$ cat config.mk
export PLATFORM = asap7
export DESIGN_NAME = and_gate
export DESIGN_NICKNAME = d
export VERILOG_FILES = /design/src/rtl/and_gate.sv
export SDC_FILE = /design/constraint.sdc
export NUM_CORES = 1
export LEC_CHECK = 0
export BUFFER_PORTS_ARGS = -buffer_cell BUFx4_ASAP7_75t_R
export CORE_MARGIN = 1
export CORE_UTILIZATION = 35
export CORNER = BC
export CTS_BUF_LIST = BUFx8_ASAP7_75t_R
export DETAILED_ROUTE_END_ITERATION = 10
export GPL_TIMING_DRIVEN = 0
export PLACE_DENSITY_LB_ADDON = 0.12
export SLEW_MARGIN = 20
export SYNTH_ARGS = -nofsm -noshare
export SYNTH_HDL_FRONTEND = slang
export SYNTH_SLANG_ARGS = --single-unit
$ cat constraint.sdc
# times in ps, capacitances in fF
create_clock -name clk -period 518 [get_ports clk]
set_clock_uncertainty 15 [all_clocks]
set_input_delay 103.6 -clock clk [delete_from_list [all_inputs] [get_ports clk]]
set_output_delay 103.6 -clock clk [all_outputs]
set_load 5 [all_outputs]
$ cat src/rtl/and_gate.sv
// and_gate: bitwise two-input AND with a zero-latency output and a clocked
// observation side. The side provides a registered copy, per-bit edge pulses
// and a saturating count of cycles in which any output bit was true.
module and_gate #(
    parameter int WIDTH = 1,
    parameter int CNT_W = 16
) (
    input  logic             clk,
    input  logic             rst_n,
    input  logic [WIDTH-1:0] inp1,
    input  logic [WIDTH-1:0] inp2,
    input  logic             clr,
    output logic [WIDTH-1:0] out,
    output logic [WIDTH-1:0] out_q,
    output logic [WIDTH-1:0] out_rise,
    output logic [WIDTH-1:0] out_fall,
    output logic [CNT_W-1:0] true_cnt
);

    logic out_any;
    logic cnt_sat;

    // The gate itself. X/Z propagate through the plain operator, and a 0 on
    // either input forces 0, so no squashing is done here.
    assign out     = inp1 & inp2;
    assign out_any = |out;
    assign cnt_sat = &true_cnt;

    // Registered copy plus edge pulses. Each pulse is computed from the
    // pre-edge out_q, so a pulse coincides with out_q taking its new value.
    always_ff @(posedge clk or negedge rst_n) begin
        if (!rst_n) begin
            out_q    <= '0;
            out_rise <= '0;
            out_fall <= '0;
        end else begin
            out_q    <= out;
            out_rise <= out & ~out_q;
            out_fall <= ~out & out_q;
        end
    end

    // Output-true counter: clear has priority, and it stops at all-ones.
    always_ff @(posedge clk or negedge rst_n) begin
        if (!rst_n) begin
            true_cnt <= '0;
        end else if (clr) begin
            true_cnt <= '0;
        end else if (out_any && !cnt_sat) begin
            true_cnt <= true_cnt + 1'b1;
        end
    end

endmodule

==> flow_summary.toml, run 1 <==
[synthesis]
ys_types = 26
synth_simple_gate_area_share_pct = 29.5
ys_ff_latch = 19
synth-compound-area-share_pct = 14.9
synth_xor_area_share_pct = 0
yosysSeqAreaShare_pct = 45.2
syn_area_um2 = 15.9
yosysTopAreaCell = "DFFASRHQNx1"
yosysWarnings = 1
synth-adder-area-share_pct = 0
synth_comb_area_leader = "simple AND/OR/NAND/NOR gates"
syn_inst = 117
synth_area_leaders = "DFFASRHQNx1 (45%), AND3x1 (6.6%), INVx1 (6.0%), AO21x1 (4.9%), NOR3x1 (4.0%)"
post_synth.cell_area_avg_um2 = 0.136
synth_top_area_share_pct = 45.2

[setup_path]
startpoint = "inp1"
start_kind = "primary input"
ff2ff_setup_slack_ps = 299
r2r_start = "true_cnt[3]"
r2r_end = "true_cnt[6]"
rr_worst_depth = 6
crit_path_end = "out"
crit_fanout = 11
path_depth = 5
path_buf_inv = 4
worstPathArrival_ps = 216
cpMostUsedCell = "BUFx4"
required_ps = 399
slowest_stage = "BUFx4"
slowest_delay_ps = 28
worstSetupEndpointType = "output port"
path_cells = "BUFx4, NAND2x1, INVx1, BUFx2, BUFx4"
setup.worst_path.class = "primary input to output port"
cp_top_family = "buffers and inverters"

[clock_tree]
hold_buffers = 0
root_buffer = "BUFx8"
clk_pin_slew_ps = 12
cts.sinks = 19
postCtsResizedCells = 0
cts_buffers = 3
clock_latency_ps = 34
htreeDepth = 1
cts_max_path_buffers = 2
cts_tree = "built"
postCtsSetupRepairBufs = 0

[routing]
wl_per_cell_um = 1.54
final_antenna_net_count = 0
first_pass_iters = 2
drc_errors = 0
drt_iter0_markers = 15
drt_wl_total_um = 324
wl_m2_um = 123
vias = 1210
wl_m3_um = 171
routed_via_density = 5.76
m4_length_um = 16

[sta]
fin_crit_sh_pct = 64.6
finalSetupViolations = 0
fin_tns_setup_ps = 0
min_period_ps = 335
final_hold_viol_count = 0
max_freq_mhz = 2990
fin_ws_ps = 183
relSlewSlack_pct = 87.0
slew_violations = 0
rsz0062_at_grt = "no"
tightest_slew_ps = 41.7

[run_status]
run_status = "finished clean"

[placement]
place_area_um2 = 20.5
io_buffers = 23
dpl_worst_slack_ps = 183
dp_hpwl_um = 256
place.gp.congestion = 0.478

[global_routing]
grt_pass1_wl_um = 526
grt_pass1_vias = 1175
grt_max_degree = 20
track_usage_pct = 5.43
grt.overflow.total = 0

[finish]
drive_gt1_share_pct = 27.2
syn2layout_area_growth_pct = 32.1
num_antenna_cells = 0
fill_cells = 246
fin_nets = 168
stdcell_area_um2 = 21.1
multi_input_area_um2 = 7.07
ff_latch_area_um2 = 7.20

[floorplanning]
start_util_pct = 36.7
die_h_um = 8.75
die_x_um = 8.75
rows = 24
core_um2 = 43.4
io-pin-count = 25
dieArea_um2 = 76.5

[min_path]
min_path_type = "flip-flop to flip-flop"

[power_and_ir_drop]
ir_worst_vdd_mv = 1.63
p_leak_uw = 0.0107
powerDensity_nw_per_um2 = 4280
power_uw = 90.1

[run]
drv_cap = 0
synthesized netlist by cell type:
cell type	count
INVx1	22
DFFASRHQNx1	19
AND3x1	12
AO21x1	9
NAND2x1	7
OR4x1	5
NOR2x1	4
NOR3x1	4
OA211x2	4
AND4x1	3
AND5x1	3
AOI21x1	3
BUFx2	3
OR3x1	3
AND2x2	2
AOI211x1	2
BUFx3	2
OR2x2	2
AOI221x1	1
BUFx4f	1
BUFx6f	1
NAND2x2	1
OA21x2	1
OAI21x1	1
OR5x1	1
TIEHIx1	1
cells by family after synthesis:
| group | Yosys count |
|---|---|
| simple gates | 47 |
| buf+inv | 29 |
| compound gates | 21 |
| flops | 19 |
| other cells | 1 |
cells in the final DEF, fill, tap and decap left out:
| cell | synthesis | final |
|---|---|---|
| BUFx4f | 1 | 1 |
| INVx2 | 0 | 1 |
| NAND2x2 | 1 | 1 |
| NOR2x1 | 4 | 4 |
| BUFx2 | 3 | 3 |
| INVx1 | 22 | 22 |
| AND2x2 | 2 | 2 |
| OR5x1 | 1 | 1 |
| AOI221x1 | 1 | 1 |
| OAI21x1 | 1 | 1 |
| AOI211x1 | 2 | 2 |
| AO21x1 | 9 | 9 |
| DFFASRHQNx1 | 19 | 19 |
| BUFx6f | 1 | 1 |
| OA211x2 | 4 | 4 |
| OA21x2 | 1 | 1 |
| OR2x2 | 2 | 2 |
| AND3x1 | 12 | 12 |
| NAND2x1 | 7 | 7 |
| BUFx4 | 0 | 23 |
| TIEHIx1 | 1 | 19 |
| BUFx8 | 0 | 3 |
| NOR3x1 | 4 | 4 |
| OR3x1 | 3 | 3 |
| BUFx3 | 2 | 2 |
| AND5x1 | 3 | 3 |
| AND4x1 | 3 | 3 |
| AOI21x1 | 3 | 3 |
| OR4x1 | 5 | 5 |
per-stage QoR:
stage          util, %  hold WS (ps)  std cells
2_1_floorplan        -          24.3        135
3_3_place_gp      47.2          24.6        206
3_5_place_dp      47.2          26.0        206
4_1_cts           48.5          26.3        210
5_1_grt           48.5          26.8        210
6_report          48.5          25.9        210
worst min-delay path by stage:
stage	start	to	cells past startpoint
6_report	out_q	out_rise	1
5_1_grt	out_q	out_rise	1
4_1_cts	out_q	out_rise	1
3_5_place_dp	out_q	out_rise	1
3_3_place_gp	out_q	out_rise	1
2_1_floorplan	out_q	out_rise	1
routing by layer:
metal | track usage [%] | part of all wire, %
M7 | 0 | 0
M6 | 0 | 0
M5 | 1.91 | 3.7
M4 | 1.45 | 4.9
M3 | 11.7 | 53
M2 | 11.2 | 38
state kept, by name, summed over array words and instances, names as in the netlist:
register,cells
out_q,1
true_cnt,16
out_rise,1
out_fall,1
cell type report:
class,instances,area share [%]
Buffer,7,3.12
Clock buffer,3,2.49
Sequential cell,19,34.2
Clock inverter,1,0.277
Multi-Input combinational cell,68,33.6
Tap cell,48,6.65
Tie cell,19,3.95
Inverter,22,4.57
Timing Repair Buffer,23,11.1
power breakdown:
group / internal, uW / total, uW / switching [uW]
Combinational: 3.74 / 11.3 / 7.55
Sequential: 32.4 / 32.8 / 0.473
Clock: 26.9 / 45.9 / 19.0
Total: 63.0 / 90.1 / 27.0
worst register-to-register path, delay by kind of cell, from the launching register on:
family | cells | stage delay [ps]
AND/OR/NAND/NOR | 3 | 81
AO/OA/AOI/OAI | 1 | 22
buffers and inverters | 2 | 37
flip-flops | 1 | 50
Note: power is estimated with default switching activity, not from simulation.
==> inputs of run 2 (changes only) <==
--- a/config.mk
+++ b/config.mk
@@ -5,6 +5,7 @@
 export SDC_FILE = /design/constraint.sdc
 export NUM_CORES = 1
 export LEC_CHECK = 0
+export ABC_AREA = 1
 export BUFFER_PORTS_ARGS = -buffer_cell BUFx4_ASAP7_75t_R
 export CORE_MARGIN = 1
 export CORE_UTILIZATION = 35
==> constraint.sdc (replaced) <==
# times in ps, capacitances in fF
create_clock -name clk -period 350 [get_ports clk]
set_clock_uncertainty 15 [all_clocks]
set_input_delay 70 -clock clk [delete_from_list [all_inputs] [get_ports clk]]
set_output_delay 70 -clock clk [all_outputs]
set_load 5 [all_outputs]
==> flow_summary.toml, run 2 <==
[run_status]
run_status = "finished clean"

[setup_path]
setup.worst_path.class = "flip-flop to flip-flop"
cp_top_family = "simple AND/OR/NAND/NOR gates"
worstSetupEndpointType = "flip-flop"
slowest_delay_ps = 55
slowest_stage = "DFFASRHQNx1"
worstPathArrival_ps = 243
crit_fanout = 10
path_cells = "NOR2x2, NAND2x2, NOR2x2, NAND2x2, AOI21x1, BUFx3, OAI21x1"
required_ps = 355
start_kind = "flip-flop"
path_buf_inv = 1

[sta]
tightest_slew_ps = 56.3
fin_tns_setup_ps = 0
finalSetupViolations = 0
slew_violations = 0
max_freq_mhz = 4190
fin_crit_sh_pct = 68.1
relSlewSlack_pct = 82.4
whs_ps = 25.2
final_hold_viol_count = 0
rsz0062_at_grt = "no"
min_period_ps = 239

[synthesis]
yosysSeqAreaShare_pct = 36.1
post_synth.cell_area_avg_um2 = 0.128
ys_types = 19
syn_inst = 156
yosysMostFrequentCell = "NAND2x1"
yosysTopAreaCell = "DFFASRHQNx1"
netlist_top_cells_count = "NAND2x1 (29), INVx1 (26), NOR2x1 (21), DFFASRHQNx1 (19), OAI21x1 (16)"
ys_ff_latch = 19
synthArstFlopShare_pct = 100
synth_top_area_share_pct = 36.1
yosysWarnings = 1
synth_area_leaders = "DFFASRHQNx1 (36%), NAND2x1 (13%), OAI21x1 (9.3%), NOR2x1 (9.2%), NAND2x2 (7.3%)"
yosys_most_used_dff = "DFFASRHQNx1"
syn_area_um2 = 20.0

[clock_tree]
cts.sinks = 19
clock_latency_ps = 34
hold_buffers = 0
cts_tree = "built"
root_buffer = "BUFx8"
clk_pin_slew_ps = 12
cts_max_path_buffers = 2
cts_buffers = 3
postCtsSetupRepairBufs = 0
htreeDepth = 1
postCtsResizedCells = 0

[finish]
mostFrequentLayoutCell = "NAND2x1"
syn2layout_area_growth_pct = 27.0
final_cell_mix = "NAND2x1 (29), INVx1 (27), BUFx4 (24)"
num_antenna_cells = 0
fin_nets = 208
final_core_utilization_pct = 46.3
largest_reg_flops = 16
drive_gt1_share_pct = 26.2
regMostFlops = "true_cnt"

[power_and_ir_drop]
p_leak_uw = 0.0129
power_uw = 148
powerDensity_nw_per_um2 = 5850
ir_worst_vdd_mv = 1.85

[global_routing]
grt_pass1_vias = 1338
grt_pass1_wl_um = 636
track_usage_pct = 5.67
grt_max_degree = 20
grt.overflow.total = 0

[floorplanning]
io-pin-count = 25
die_h_um = 9.55
dieArea_um2 = 91.2
die_x_um = 9.55
start_util_pct = 36.5
rows = 27
core_um2 = 54.7

[run]
drv_cap = 0

[min_path]
min_path_type = "primary input to asynchronous set/reset pin"

[routing]
final_antenna_net_count = 0
first_pass_iters = 2
drt_iter0_markers = 7
drc_errors = 0
routed_via_density = 5.25
wl_per_cell_um = 1.48
drt_wl_total_um = 379
vias = 1344

[placement]
dp_hpwl_um = 299
place.gp.congestion = 0.519
io_buffers = 24
run 2: changes by cell type after synthesis, sizes merged, moves of 5 or more:
cell   previous run  this run
AO21              9         4
OR4               5         0
AOI21             3        11
AND3             12         1
NAND2             8        39
NOR2              4        24
OAI21             1        16
run 2: area by class of cell:
type	count	area, um2
tie	19	0.831
buffer	3	0.306
clock inverter	1	0.0437
tap	54	1.57
fill	322	29.4
clock buffer	3	0.525
multi-input combinational	107	11.3
inverter	26	1.14
sequential	19	7.20
timing repair buffer	24	2.45
run 2: per-layer routing:
metal / GRT usage (%) / share of wire, % / routed length, um / vias to the layer above
M1: - / - / - / 544
M2: 11.7 / 39 / 149 / 736
M5: 2.30 / 5.0 / 19 / 0
M3: 11.9 / 51 / 193 / 43
M6: 0 / 0 / 0 / 0
M4: 1.61 / 4.2 / 16 / 21
M7: 0 / 0 / 0 / -
run 2: worst paths after layout:
check | slack, ps | from | endpoint | cells after the start
setup / recovery | 111 | true_cnt[0] | true_cnt[7] | 7
hold / removal | 25 | rst_n | true_cnt[0] | 1
setup reg to reg | 111 | true_cnt[0] | true_cnt[7] | 7
hold reg to reg | 27 | out_q | out_fall | 1
max in group asynchronous | 284 | rst_n | true_cnt[9] | 1
min in group clk | 27 | out_q | out_fall | 1
run 2: logic make-up after synthesis:
family	after synthesis	synth area share, %
AND/OR/NAND/NOR	72	35.7
AO/OA/AOI/OAI	31	17.5
buffers and inverters	29	7.23
flip-flops	19	36.1
XOR/XNOR	4	3.21
other	1	0.219
run 2: report_power, final:
group	internal (uW)	leakage (uW)	switching, uW
Sequential	49.3	0.00193	1.93
Clock	39.6	0.000473	29.2
Combinational	9.33	0.0105	18.9
Total	98.2	0.0129	50.0
run 2: stage by stage:
stage          setup slack [ps]  instances  instance area, um2
6_report                    111        256                25.3
5_1_grt                     103        256                25.3
4_1_cts                     113        256                25.3
3_5_place_dp                114        252                24.8
3_3_place_gp                115        252                24.8
2_1_floorplan               131        174                20.7
==> inputs of run 3 (changes only) <==
==> constraint.sdc (replaced) <==
# times in ps, capacitances in fF
create_clock -name clk -period 196 [get_ports clk]
set_clock_uncertainty 15 [all_clocks]
set_input_delay 39.2 -clock clk [delete_from_list [all_inputs] [get_ports clk]]
set_output_delay 39.2 -clock clk [all_outputs]
set_load 5 [all_outputs]
==> flow_summary.toml, run 3 (synthesized netlist as in run 2, its figures left out) <==
[setup_path]
rr_worst_depth = 8
ff2ff_setup_slack_ps = 2
start_kind = "flip-flop"
cp_top_family = "simple AND/OR/NAND/NOR gates"
startpoint = "true_cnt[4]"
worstPathArrival_ps = 202
r2r_end = "true_cnt[5]"
crit_fanout = 6
slowest_stage = "DFFASRHQNx1"
path_cells = "NOR2x1, NAND2x1, NOR2x2, BUFx4f, AOI21x1, BUFx3, AOI21x1, NOR2x1"
setup.worst_path.class = "flip-flop to flip-flop"
path_buf_inv = 2
required_ps = 203
r2r_start = "true_cnt[4]"
slowest_delay_ps = 47
worstSetupEndpointType = "flip-flop"

[floorplanning]
rows = 27
dieArea_um2 = 91.2
io-pin-count = 25
die_h_um = 9.55
core_um2 = 54.7
die_x_um = 9.55
start_util_pct = 36.5

[power_and_ir_drop]
comb_power_share_pct = 21.7
clkPwrFrac_pct = 45.3
p_sw_share_pct = 33.5
seq_power_share_pct = 33.1
power_uw = 274
p_sw_uw = 92.0
p_int_uw = 182
powerDensity_nw_per_um2 = 9520
ir_worst_vdd_mv = 3.10
p_leak_uw = 0.0179

[global_routing]
grt_pass1_vias = 1466
grt.overflow.total = 0
m3_usage_pct = 12.4
grt_pass1_wl_um = 680
m2_usage_pct = 12.8
busiest_layer = "M2"
track_usage_pct = 6.06
grt_max_degree = 20
grtUsagem4_pct = 2.07

[run]
drv_cap = 0

[min_path]
hold_depth = 2
min_path_type = "primary input to flip-flop"
holdPathEnd = "out_rise"
hold_start = "inp1"

[routing]
final_antenna_net_count = 0
routed_via_density = 5.22
drt_wl_total_um = 426
wl_per_cell_um = 1.46
vias = 1523
drc_errors = 0
first_pass_iters = 2
drt_iter0_markers = 5

[finish]
syn2layout_area_growth_pct = 44.5
regMostFlops = "true_cnt"
fin_nets = 244
stdcell_area_um2 = 28.8
final_cell_mix = "BUFx3 (32), NAND2x1 (28), INVx1 (24), BUFx4 (24), NOR2x1 (20)"
drive_gt1_share_pct = 39.5
final_core_utilization_pct = 52.7
mostFrequentLayoutCell = "BUFx3"
fill_cells = 305
num_antenna_cells = 0
largest_reg_flops = 16

[sta]
relSlewSlack_pct = 82.0
fin_tns_setup_ps = 0
finalSetupViolations = 0
max_freq_mhz = 5140
slew_violations = 0
fin_crit_sh_pct = 99.2
rsz0062_at_grt = "yes"
min_period_ps = 194
tightest_slew_ps = 57.7
final_hold_viol_count = 0
fin_ws_ps = 1.62

[placement]
place_area_um2 = 24.8
dpl_worst_slack_ps = -34.9
io_buffers = 24
place.gp.congestion = 0.519
dp_hpwl_um = 290

[clock_tree]
clock_latency_ps = 35
cts_buffers = 3
cts_tree = "built"
root_buffer = "BUFx8"
cts_max_path_buffers = 2
cts.sinks = 19
clk_pin_slew_ps = 12
htreeDepth = 1

[run_status]
run_status = "finished clean"
run 3: cell types whose count changed in the layout (fill, tap and decap cells not counted), moves of 3 or more:
cell    delta
BUFx3     +31
INVx1      -3
INVx2      +3
BUFx6f     +3
run 3: worst max-delay path by stage:
stage	to	slack (ps)	depth (start not counted)
detailed placement	true_cnt[12]	-35	8
global route	true_cnt[6]	-4	8
floorplan	true_cnt[8]	-15	8
global placement	true_cnt[12]	-33	8
CTS	true_cnt[6]	0.5	8
finish	true_cnt[5]	2	8
run 3: power by group through the flow:
stage / sequential [uW] / clock [uW] / combinational [uW]
2_1_floorplan: 93.2 / 0 / 35.3
3_3_place_gp: 93.4 / 0 / 50.6
3_5_place_dp: 93.5 / 0 / 50.8
6_report: 90.7 / 124 / 59.5
4_1_cts: 90.8 / 127 / 58.6
5_1_grt: 90.9 / 131 / 62.0
run 3: worst register-to-register path, stage by stage (launching register included):
cell and delay (ps):
DFFASRHQNx1 47, NOR2x1 19, NAND2x1 18, NOR2x2 13, BUFx4f 19, AOI21x1 17, BUFx3 18, AOI21x1 8
NOR2x1 9
run 3: per-layer routing:
layer | routed length, um | vias up
M3 | 214 | 58
M6 | 0 | 0
M5 | 14 | 0
M4 | 28 | 16
M7 | 0 | -
M1 | - | 616
M2 | 168 | 833
run 3: per-stage QoR:
step | std cells | hold slack, ps
floorplan | 174 | 7.30
global placement | 252 | 27.6
detailed placement | 252 | 28.4
CTS | 280 | 5.00
global route | 292 | 4.62
finish | 292 | 5.21
run 3: repair_timing:
action	CTS	global route
setup buffers	21	12
hold buffers	1	0
pin swaps	8	8
hold endpoints to repair	19	0
cloned	2	0
setup endpoints to repair	15	17
gates resized for setup	7	4
run 3: layout make-up:
cell class | instances | area (um2) | area share (%)
flip-flops and latches | 19 | 7.20 | 25.0
clock buffers | 3 | 0.525 | 1.82
plain buffers | 3 | 0.365 | 1.26
inverters | 26 | 1.17 | 4.04
tie cells | 19 | 0.831 | 2.88
multi-input cells | 107 | 11.4 | 39.5
clock inverters | 1 | 0.0583 | 0.202
repair buffers | 60 | 5.73 | 19.9
well taps | 54 | 1.57 | 5.46
